`config.mk`:
```
export PLATFORM = ihp-sg13g2
export DESIGN_NAME = adder_arbiter
export DESIGN_NICKNAME = d
export VERILOG_FILES = /design/src/rtl/adder_arbiter_pkg.sv /design/src/rtl/adder_arbiter_adder.sv /design/src/rtl/adder_arbiter.sv
export SDC_FILE = /design/constraint.sdc
export NUM_CORES = 1
export LEC_CHECK = 0
export ABC_CLOCK_PERIOD_IN_PS = 2800
export BUFFER_PORTS_ARGS = -buffer_cell sg13g2_buf_4
export CAP_MARGIN = 20
export CORE_AREA = 25 25 88 91
export CTS_BUF_LIST = sg13g2_buf_4
export CTS_CLUSTER_DIAMETER = 40
export CTS_CLUSTER_SIZE = 5
export DETAILED_ROUTE_END_ITERATION = 12
export DIE_AREA = 0 0 113 116
export GPL_TIMING_DRIVEN = 0
export HOLD_SLACK_MARGIN = 0.12
export SYNTH_ARGS = -nofsm -noshare
export SYNTH_HDL_FRONTEND = slang
export SYNTH_SLANG_ARGS = --single-unit
```
`constraint.sdc`:
```
create_clock -name clk -period 2.8 [get_ports clk]
set_input_delay 0.42 -clock clk [delete_from_list [all_inputs] [get_ports clk]]
set_output_delay 0.42 -clock clk [all_outputs]
set_load 0.005 [all_outputs]
```
`src/rtl/adder_arbiter_pkg.sv`:
```
// Shared definitions for the two-requester adder arbiter: state encoding,
// requester ids and the default operand width.
package adder_arbiter_pkg;

  typedef enum logic {
    IDLE = 1'b0,
    RESP = 1'b1
  } state_t;

  localparam logic REQ0 = 1'b0;
  localparam logic REQ1 = 1'b1;

  localparam int DEFAULT_WIDTH = 4;

endpackage

```
`src/rtl/adder_arbiter_adder.sv`:
```
// Plain ripple-carry adder: {c, s} = a + b, one full-adder cell per bit.
module adder #(
  parameter int WIDTH = 4
) (
  input  logic [WIDTH-1:0] a,
  input  logic [WIDTH-1:0] b,
  output logic [WIDTH-1:0] s,
  output logic             c
);

  logic [WIDTH:0] carry;

  assign carry[0] = 1'b0;

  for (genvar i = 0; i < WIDTH; i++) begin : g_bit
    assign s[i]       = a[i] ^ b[i] ^ carry[i];
    assign carry[i+1] = (a[i] & b[i]) | (carry[i] & (a[i] ^ b[i]));
  end

  assign c = carry[WIDTH];

endmodule

```
`src/rtl/adder_arbiter.sv`:
```
// Round-robin arbiter that accepts one operand pair from two requesters,
// adds it through a single shared adder and holds the result until consumed.
module adder_arbiter
  import adder_arbiter_pkg::*;
#(
  parameter int WIDTH = DEFAULT_WIDTH
) (
  input  logic             clk,
  input  logic             rst_n,
  input  logic             req0_valid,
  input  logic [WIDTH-1:0] req0_a,
  input  logic [WIDTH-1:0] req0_b,
  output logic             req0_ready,
  input  logic             req1_valid,
  input  logic [WIDTH-1:0] req1_a,
  input  logic [WIDTH-1:0] req1_b,
  output logic             req1_ready,
  output logic             rsp_valid,
  input  logic             rsp_ready,
  output logic [WIDTH-1:0] rsp_sum,
  output logic             rsp_carry,
  output logic             rsp_id,
  output state_t           state_dbg
);

  state_t           state;
  logic             last_grant;
  logic             grant;
  logic [WIDTH-1:0] op_a;
  logic [WIDTH-1:0] op_b;
  logic [WIDTH-1:0] sum;
  logic             carry;
  logic             accept;

  // On a tie the requester that did not win last time is served.
  always_comb begin
    grant = REQ0;
    if (req0_valid && req1_valid) begin
      grant = ~last_grant;
    end else if (req1_valid) begin
      grant = REQ1;
    end
  end

  // Handshake: a transfer happens on an edge where valid and ready are both
  // high; ready never depends on anything but state, grant, valid and reset.
  assign req0_ready = rst_n && (state == IDLE) && (grant == REQ0) && req0_valid;
  assign req1_ready = rst_n && (state == IDLE) && (grant == REQ1) && req1_valid;
  assign accept     = req0_ready || req1_ready;

  assign op_a = (grant == REQ1) ? req1_a : req0_a;
  assign op_b = (grant == REQ1) ? req1_b : req0_b;

  adder #(.WIDTH(WIDTH)) u_adder (
    .a (op_a),
    .b (op_b),
    .s (sum),
    .c (carry)
  );

  always_ff @(posedge clk) begin
    if (!rst_n) begin
      state      <= IDLE;
      last_grant <= REQ1;
      rsp_valid  <= 1'b0;
      rsp_sum    <= '0;
      rsp_carry  <= 1'b0;
      rsp_id     <= REQ0;
    end else begin
      case (state)
        IDLE: begin
          if (accept) begin
            state      <= RESP;
            last_grant <= grant;
            rsp_valid  <= 1'b1;
            rsp_sum    <= sum;
            rsp_carry  <= carry;
            rsp_id     <= grant;
          end
        end
        RESP: begin
          if (rsp_ready) begin
            state     <= IDLE;
            rsp_valid <= 1'b0;
          end
        end
        default: begin
          state     <= IDLE;
          rsp_valid <= 1'b0;
        end
      endcase
    end
  end

  assign state_dbg = state;

endmodule

```
# [Yosys cells after proc, flatten, opt, wreduce, memory -nomap -nowiden]
# Index checks and enable logic that the tools add are counted.
[op_classes] n_mux=10 n_reduce_logical=9 bitwise_logic=20 n_eq_ne=2
[op_table] op="4-bit two-way mux" count=2
[op_table] op="1-bit AND" count=7
[op_table] op="1-bit bitwise XOR" count=7
[op_table] op="1-bit logical AND" count=6
[op_table] op="1-bit two-way mux" count=6
[op_table] op="2-bit inequality test, second input constant" count=2
[op_table] op="1-bit case mux with 2 select lines" count=2
[op_table] op="2-bit AND reduction" count=2
[op_table] op="1-bit inverter" count=3
[op_table] op="1-bit bitwise OR" count=3
[op_table] op="1-bit logical OR" count=1
[totals] wordCells=47 reg_bits=9 out_inout_bits=10

# [Depth between registers and ports, before layout]
# Gate-level depths: netlist (run 1).
[logic_depth] depth_word=10 ltp_mapped=7

# [Hierarchy]
# A second synthesis (run 1) with hierarchy kept.
[hier_totals] cells_unflattened=84 hier_area_um2=1261.0
[by_module_without_submodules] mod="adder_arbiter" seq_area_each_um2=440.9 area_per_inst_um2=1039.6 cells_each=65 instances=1
[by_module_without_submodules] mod="adder" seq_area_each_um2=0.0 area_per_inst_um2=221.4 cells_each=19 instances=1

# [Worst setup path before layout (run 1)]
# No wires, ideal clock.
[synth_timing] path_type="in2out" from="input req0_valid" to="output req0_ready" t_arrival_ps=779 setup_slack_ps=1601 path_buffers=0 required_ps=2380 cell_stages=3 cell_sequence="nand2_2 -> nand2_1 -> and3_1"
[synth_via] elab_chain_cells=5
[synth_lines] item="from (decl)" line="adder_arbiter.sv:10" source="input logic req0_valid,"
[synth_lines] item="1-bit logical AND" line="adder_arbiter.sv:38" source="if (req0_valid && req1_valid) begin"
[synth_lines] item="1-bit two-way mux" line="adder_arbiter.sv:38"
[synth_lines] item="1-bit inverter" line="adder_arbiter.sv:47" source="assign req0_ready = rst_n && (state == IDLE) && (grant == REQ0) && req0_valid;"
[synth_lines] item="1-bit logical AND" line="adder_arbiter.sv:47"
[synth_lines] item="1-bit logical AND *" line="adder_arbiter.sv:47"
[synth_lines] item="to (decl)" line="adder_arbiter.sv:13" source="output logic req0_ready,"
# Mark *: on every way between the ends. The rest lies on a longest branch, timed or not.

# [Worst setup path after layout (run 1)]
[layout_timing] from="input req0_valid" to="output req1_ready"
[layout_via] elab_chain_cells=4
[layout_lines] item="1-bit logical AND" line="adder_arbiter.sv:38"
[layout_lines] item="1-bit two-way mux" line="adder_arbiter.sv:38"
[layout_lines] item="1-bit logical AND (2 in series)" line="adder_arbiter.sv:48" source="assign req1_ready = rst_n && (state == IDLE) && (grant == REQ1) && req1_valid;"
[layout_lines] item="to (decl)" line="adder_arbiter.sv:17" source="output logic req1_ready,"
# No other way between the ends.

==> results of run 1 <==
-- through the flow --
step	area, um2	hold slack [ns]	total power [uW]	utilization, %	setup slack, ns
6_report	2010	0.293	362	50.2	1.27
5_1_grt	2010	0.312	383	50.2	1.20
4_1_cts	2010	0.296	367	50.2	1.26
3_5_place_dp	1960	0.284	296	49.0	1.26
3_3_place_gp	1940	0.284	293	48.4	1.33
2_1_floorplan	1520	0.273	248	-	1.60
-- worst reg2reg max path, stage by stage, from the launching register on --
cell	delay [ns]
dfrbpq_1	0.23
nand2_2	0.07
buf_1	0.14
a21o_1	0.13
o21ai_1	0.17
a21oi_1	0.11
or4_1	0.19
-- flip-flops by register name (all words and copies together), names as in the netlist --
signal / count
rsp_valid: 1
rsp_sum: 4
rsp_id: 1
rsp_carry: 1
state_dbg: 1
last_grant: 1
-- layer usage --
layer,part of all wire [%],vias up,wire (um)
Metal1,-,461,-
Metal2,44,371,1470
Metal5,0,-,0
Metal3,53,17,1780
Metal4,3.0,0,99
-- kinds of logic after synthesis --
| logic type | Yosys count |
|---|---|
| buffers and inverters | 7 |
| DFF | 9 |
| and+or+nand+nor | 49 |
| AOI/OAI and AO/OA | 26 |
| muxes | 3 |
| xor gates and xnor gates | 12 |
| other | 1 |
-- area by class of cell --
class	count	area [um2]	area share (%)
buffer	2	54.4	2.71
clock buffer	3	43.5	2.16
inverter	5	29.0	1.44
timing repair buffer	32	443	22.0
tie	9	65.3	3.25
multi-input combinational	90	931	46.3
clock inverter	1	5.44	0.271
sequential	9	441	21.9
-- cells in the mapped netlist, drive strengths merged --
library cell	count	area [um2]
a21o	2	25.4
tiehi	1	7.26
and2	2	18.1
inv	5	29.0
or2	3	27.2
o21ai	11	99.8
and3	4	50.8
nand3	6	54.4
nand4	2	21.8
nand2	10	76.2
nand2b	4	36.3
nor3	3	27.2
nor2b	2	21.8
or4	1	14.5
xor2	4	58.1
a22oi	2	21.7
a21oi	10	90.7
dfrbpq	9	441
nor2	10	72.6
xnor2	8	116
a221oi	1	14.5
buf	2	54.4
mux2	3	54.4
and4	2	29.0
-- placed cells by master, fill, tap and decap left out, types with 2 or more instances in the layout --
cell type	instances
nor3_1	3
inv_1	5
nand3_1	6
nand2b_1	4
buf_1	3
nor2_1	10
and4_1	2
buf_4	32
or2_1	3
nand4_1	2
xnor2_1	8
and2_1	2
tiehi	9
a22oi_1	2
a21oi_1	10
o21ai_1	11
a21o_1	2
dfrbpq_1	9
nand2_1	9
xor2_1	4
and3_1	4
mux2_1	3
-- worst max-delay path by stage --
stage                from    endpoint  slack, ns  depth (start not counted)
2_1_floorplan  req0_valid  req0_ready       1.60                          3
3_3_place_gp   req0_valid  req0_ready       1.33                          5
3_5_place_dp   req0_valid  req0_ready       1.26                          6
4_1_cts        req0_valid  req0_ready       1.26                          6
5_1_grt        req0_valid  req0_ready       1.20                          6
6_report       req0_valid  req1_ready       1.27                          6
-- power by group --
group / total [uW] / switching (uW) / internal [uW]
combinational: 99.7 / 43.6 / 56.1
clock: 68.8 / 28.4 / 40.3
sequential: 194 / 5.26 / 189
==> flow_metrics.env, run 1 <==
export IMPL_outcome="completed"
export IMPL_crit_family="simple AND/OR/NAND/NOR gates"
export IMPL_synth_comb_area_leader="simple AND/OR/NAND/NOR gates"
export IMPL_p_per_area_mw_per_mm2=180
export IMPL_areaGrowthSynthToFinish_pct=37.6
export IMPL_fill_cells=244
export IMPL_vias=849
export IMPL_wl_um=3350
export IMPL_grt_pass1_wl_um=5150
export IMPL_crit_fanout=8
export IMPL_io_buffers=29
export IMPL_cap_violations=0
export IMPL_end_kind="output pin"
export IMPL_skew_ns=0.00242
export IMPL_clockBufferDepth=2
export IMPL_synth_seq_cells=9
export IMPL_grt_busiest_layer="Metal2"
export IMPL_nNetsFinal=173
export IMPL_rr_endpoint="rsp_sum[3]"
export IMPL_reg2reg_depth=6
export IMPL_core_area_mm2=0.00401
export IMPL_synth_compound_area_share_pct=17.2
export IMPL_stdcell_count=151
export IMPL_dpl_hpwl_um=2900
export IMPL_grt_max_degree=9
export IMPL_synth_xor_area_share_pct=11.9
export IMPL_cts_resized=0
export IMPL_cts_root_buf="buf_4"
export IMPL_setup_viol=0
export IMPL_initial_core_util_pct=36.5
export IMPL_p_leak_uw=0.138
export IMPL_max_freq_ghz=0.655
export IMPL_vdd_ir_drop_max_mv=0.856
export IMPL_hold_violations=0
export IMPL_tns_ns=0
export IMPL_cts_sinks=9
export IMPL_routedWlPerCell_um=22.2
export IMPL_grt_overflow_total=0
export IMPL_max_slew_margin_rel_pct=92.6
export IMPL_cts_hold_buf=0
export IMPL_dieArea_mm2=0.0131
export IMPL_die_w_um=113
export IMPL_ys_warnings_count=1
export IMPL_postSynthCellCount=107
export IMPL_grt_use_metal4_pct=0.105
export IMPL_cts_tree="built"
export IMPL_cts_made_buffers=3
export IMPL_grt_pass1_vias=866
export IMPL_critPathKind="input pin to output pin"
export IMPL_worstHoldPathType="flip-flop to flip-flop"
export IMPL_tightest_slew_ns=0.185
export IMPL_yosys_area_share_simple_pct=30.8
export IMPL_critPathMostFrequentCell="buf_4"
export IMPL_tapCellCount=0
export IMPL_drv_fanout=0
export IMPL_dr_first_iter_drc_count=56
export IMPL_start_kind="input pin"
export IMPL_clock_latency_ns=0.16
export IMPL_antenna_found_initial=0
export IMPL_hold_end="rsp_sum[2]"
export IMPL_required_ns=2.38
export IMPL_min_path_cells=2
export IMPL_r2r_slack_ns=1.64
export IMPL_drc=0
export IMPL_syn_cell_area_mm2=0.00146
export IMPL_htree_levels=1
export IMPL_cp_num_buf_inv=3
export IMPL_syn_avg_cell_area_um2=13.7
export IMPL_die_y_um=116
export IMPL_metal2_usage_pct=7.49
export IMPL_rsz0062_at_grt="no"
export IMPL_drtPass1Iterations=4
export IMPL_antenna_left=0
export IMPL_viasPerCell=5.62
export IMPL_hold_start="rsp_sum[2]"
export IMPL_gr_usage_metal3_pct=6.72
export IMPL_drv_slew=0
export IMPL_cpPeakStageDelay_ns=0.21
export IMPL_period_share_pct=54.6
export IMPL_netlist_cell_type_count=28
export IMPL_boundaryPins=31
export IMPL_grtUsageTotal_pct=3.57
export IMPL_arrival_ns=1.11
export IMPL_fp_row_count=17
export IMPL_drive_gt1_share_pct=24.5
export IMPL_synth_area_mux_share_pct=3.72
export IMPL_synth_seq_area_share_pct=30.2
export IMPL_crit_path_cell_trace="buf_4 > nand2_2 > buf_1 > nand2_1 > nor2_1 > buf_4"
export IMPL_postCtsSetupRepairBufs=0
export IMPL_rr_startpoint="last_grant"
export IMPL_place_inst=147
export IMPL_cpMaxStageDelayCell="nand2_1"
export IMPL_clk_pin_slew_ns=0.04
export IMPL_min_period_ns=1.53
export IMPL_num_antenna_cells=0
export IMPL_finalWeightedCongestion=0.511
No activity file was read; power rests on OpenSTA's default activity.
==> run 2: changes to the inputs <==
ABC_AREA = 1   (was default)
ABC_CLOCK_PERIOD_IN_PS = 1500   (was 2800)
clock period = 1.5 ns   (was 2.8 ns; I/O delays follow)
==> run 2 against run 1 <==
  * First-iteration DRC count shrank 27%
  * Via count shrank 29%
  * Combinational power grew 64%
  * Die area is the same
  * Wire length shrank 21%
  * Clock power grew 93%
  * Register-to-register slack lost 1.4 ns
  * Largest power group unchanged
  * Worst hold slack lost 0.058 ns
  * Flip-flop and latch count is the same
  * Final cell count shrank 15%
  * Critical path type is now flip-flop to flip-flop
==> flow_metrics.env, run 2 <==
export IMPL_outcome="completed"
export IMPL_wl_um=2640
export IMPL_synth_top_cell_area_share_pct=37.2
export IMPL_cap_violations=0
export IMPL_fill_cells=257
export IMPL_drv_fanout=0
export IMPL_grt_overflow_total=0
export IMPL_cts_made_buffers=3
export IMPL_required_ns=1.55
export IMPL_hold_violations=0
export IMPL_drv_slew=0
export IMPL_vias=604
export IMPL_clockBufferDepth=2
export IMPL_worstHoldPathType="input pin to flip-flop"
export IMPL_grt_pass1_wl_um=4310
export IMPL_routedWlPerCell_um=20.6
export IMPL_cts_tree="built"
export IMPL_postCtsSetupRepairBufs=0
export IMPL_reg2reg_depth=11
export IMPL_antenna_left=0
export IMPL_skew_ns=0.00352
export IMPL_r2r_slack_ns=0.20
export IMPL_start_kind="flip-flop"
export IMPL_end_kind="flip-flop"
export IMPL_period_share_pct=87.0
export IMPL_syn_avg_cell_area_um2=13.8
export IMPL_core_area_mm2=0.00401
export IMPL_cpMaxStageDelayCell="dfrbpq_1"
export IMPL_netlist_cell_type_count=24
export IMPL_largest_register_ffs=4
export IMPL_max_slew_margin_rel_pct=91.9
export IMPL_hold_start="rst_n"
export IMPL_postSynthCellCount=86
export IMPL_clock_latency_ns=0.17
export IMPL_arrival_ns=1.35
export IMPL_hold_end="last_grant"
export IMPL_tapCellCount=0
export IMPL_synth_seq_cells=9
export IMPL_grt_max_degree=9
export IMPL_areaGrowthSynthToFinish_pct=45.2
export IMPL_max_freq_ghz=0.767
export IMPL_htree_levels=1
export IMPL_rsz0062_at_grt="no"
export IMPL_cts_resized=0
export IMPL_initial_core_util_pct=29.5
export IMPL_ff_latch_area_um2=441
export IMPL_rr_endpoint="rsp_carry"
export IMPL_critPathMostFrequentCell="nand2_2"
export IMPL_tns_ns=0
export IMPL_syn_cell_area_mm2=0.00118
export IMPL_cpPeakStageDelay_ns=0.20
export IMPL_min_period_ns=1.30
export IMPL_min_path_cells=2
export IMPL_dp_slack_ns=0.0858
export IMPL_finalWeightedCongestion=0.519
export IMPL_finish_utilization_pct=42.9
export IMPL_io_buffers=29
export IMPL_drive_gt1_share_pct=39.1
export IMPL_critPathKind="flip-flop to flip-flop"
export IMPL_tightest_slew_ns=0.204
export IMPL_synth_area_leaders="dfrbpq_1, nand2_2, a21oi_1"
export IMPL_dr_first_iter_drc_count=41
export IMPL_crit_fanout=8
export IMPL_cts_sinks=9
export IMPL_final_cell_mix="buf_4, inv_1, nand2_2, dfrbpq_1, tiehi"
export IMPL_grtUsageTotal_pct=2.99
export IMPL_worst_hold_slack_ns=0.235
export IMPL_final_common_cell="buf_4"
export IMPL_viasPerCell=4.72
export IMPL_cts_root_buf="buf_4"
export IMPL_synth_seq_area_share_pct=37.2
export IMPL_synth_ff_type="dfrbpq_1"
export IMPL_drc=0
export IMPL_crit_path_cell_trace="nand2_2 > nand2_2 > buf_1 > nand2_2 > nand2_2 > xnor2_1 > nor2b_2 > nor2_2 > nor2_1 > nor3_1 > nor2_1"
export IMPL_dpl_hpwl_um=2320
export IMPL_boundaryPins=31
export IMPL_num_antenna_cells=0
export IMPL_die_y_um=116
export IMPL_fp_row_count=17
export IMPL_p_leak_uw=0.154
export IMPL_nNetsFinal=150
export IMPL_largest_register="rsp_sum"
export IMPL_setup_viol=0
export IMPL_ys_warnings_count=1
export IMPL_drtPass1Iterations=4
export IMPL_yosys_area_top_type="dfrbpq_1"
export IMPL_setup_ws_ns=0.195
export IMPL_clk_pin_slew_ns=0.04
export IMPL_die_w_um=113
export IMPL_synth_commonest_cells="inv_1, dfrbpq_1, nand2_2"
export IMPL_vdd_ir_drop_max_mv=3.60
export IMPL_grt_pass1_vias=686
export IMPL_dieArea_mm2=0.0131
export IMPL_cts_hold_buf=0
export IMPL_p_per_area_mw_per_mm2=382
export IMPL_multi_input_area_um2=651
export IMPL_synthMostInstantiatedCell="inv_1"
export IMPL_antenna_found_initial=0
export IMPL_rr_startpoint="last_grant"
-- run 2: changes by cell type after synthesis, sizes merged, moves of 3 or more --
cell / change
and3: -4
inv: +6
nand2: +5
nor2: -4
nor2b: +3
o21ai: -5
or2: -3
xnor2: -4
xor2: -3
-- run 2: layout make-up --
class | instances | share of cell area [%]
inverters | 11 | 3.59
flip-flops and latches | 9 | 25.6
clock inverters | 1 | 0.316
tie cells | 9 | 3.80
repair buffers | 30 | 24.9
multi-input cells | 64 | 37.9
clock buffers | 3 | 2.53
plain buffers | 1 | 1.37
-- run 2: cell families (layout without fill, tap and decap cells) --
family | after synthesis | after routing | share of synthesized area [%]
and+or+nand+nor | 44 | 44 | 36.1
AOI/OAI and AO/OA | 14 | 14 | 11.2
buffers and inverters | 12 | 46 | 7.20
DFF | 9 | 9 | 37.2
xor gates and xnor gates | 5 | 5 | 6.13
other | 1 | 9 | 0.613
muxes | 1 | 1 | 1.53
-- run 2: worst max-delay path by stage --
stage                    start    endpoint  slack (ns)  depth (start not counted)
floorplan           req0_valid  rsp_sum[3]        0.43                         10
CTS                 last_grant   rsp_carry        0.18                         11
finish              last_grant   rsp_carry        0.20                         11
detailed placement  req0_valid   rsp_carry        0.09                         12
global placement    req0_valid  rsp_sum[3]        0.21                         11
global route        last_grant   rsp_carry        0.01                         11
-- run 2: stage by stage --
step,area (um2),std cells,power [uW]
after floorplan,1240,94,455
after detailed placement,1670,124,530
after CTS,1720,128,664
final,1720,128,657
after global routing,1720,128,688
after global placement,1660,123,526
-- run 2: critical path, delay by kind of cell, from the launching register on --
family | cells | cell delay [ns]
and+or+nand+nor | 9 | 0.66
buffers and inverters | 1 | 0.20
DFF | 1 | 0.20
xor gates and xnor gates | 1 | 0.12
-- run 2: routing by layer --
layer / vias up / routed length [um] / track usage, %
Metal1: 357 / - / -
Metal4: 0 / 23 / 0
Metal5: - / 0 / 0
Metal2: 243 / 1420 / 7.45
Metal3: 4 / 1200 / 4.76
-- run 2: power breakdown --
part / total (uW) / internal (uW) / switching, uW
clock: 133 / 75.4 / 57.7
combinational: 164 / 92.7 / 71.4
sequential: 359 / 350 / 9.01
total: 657 / 518 / 138
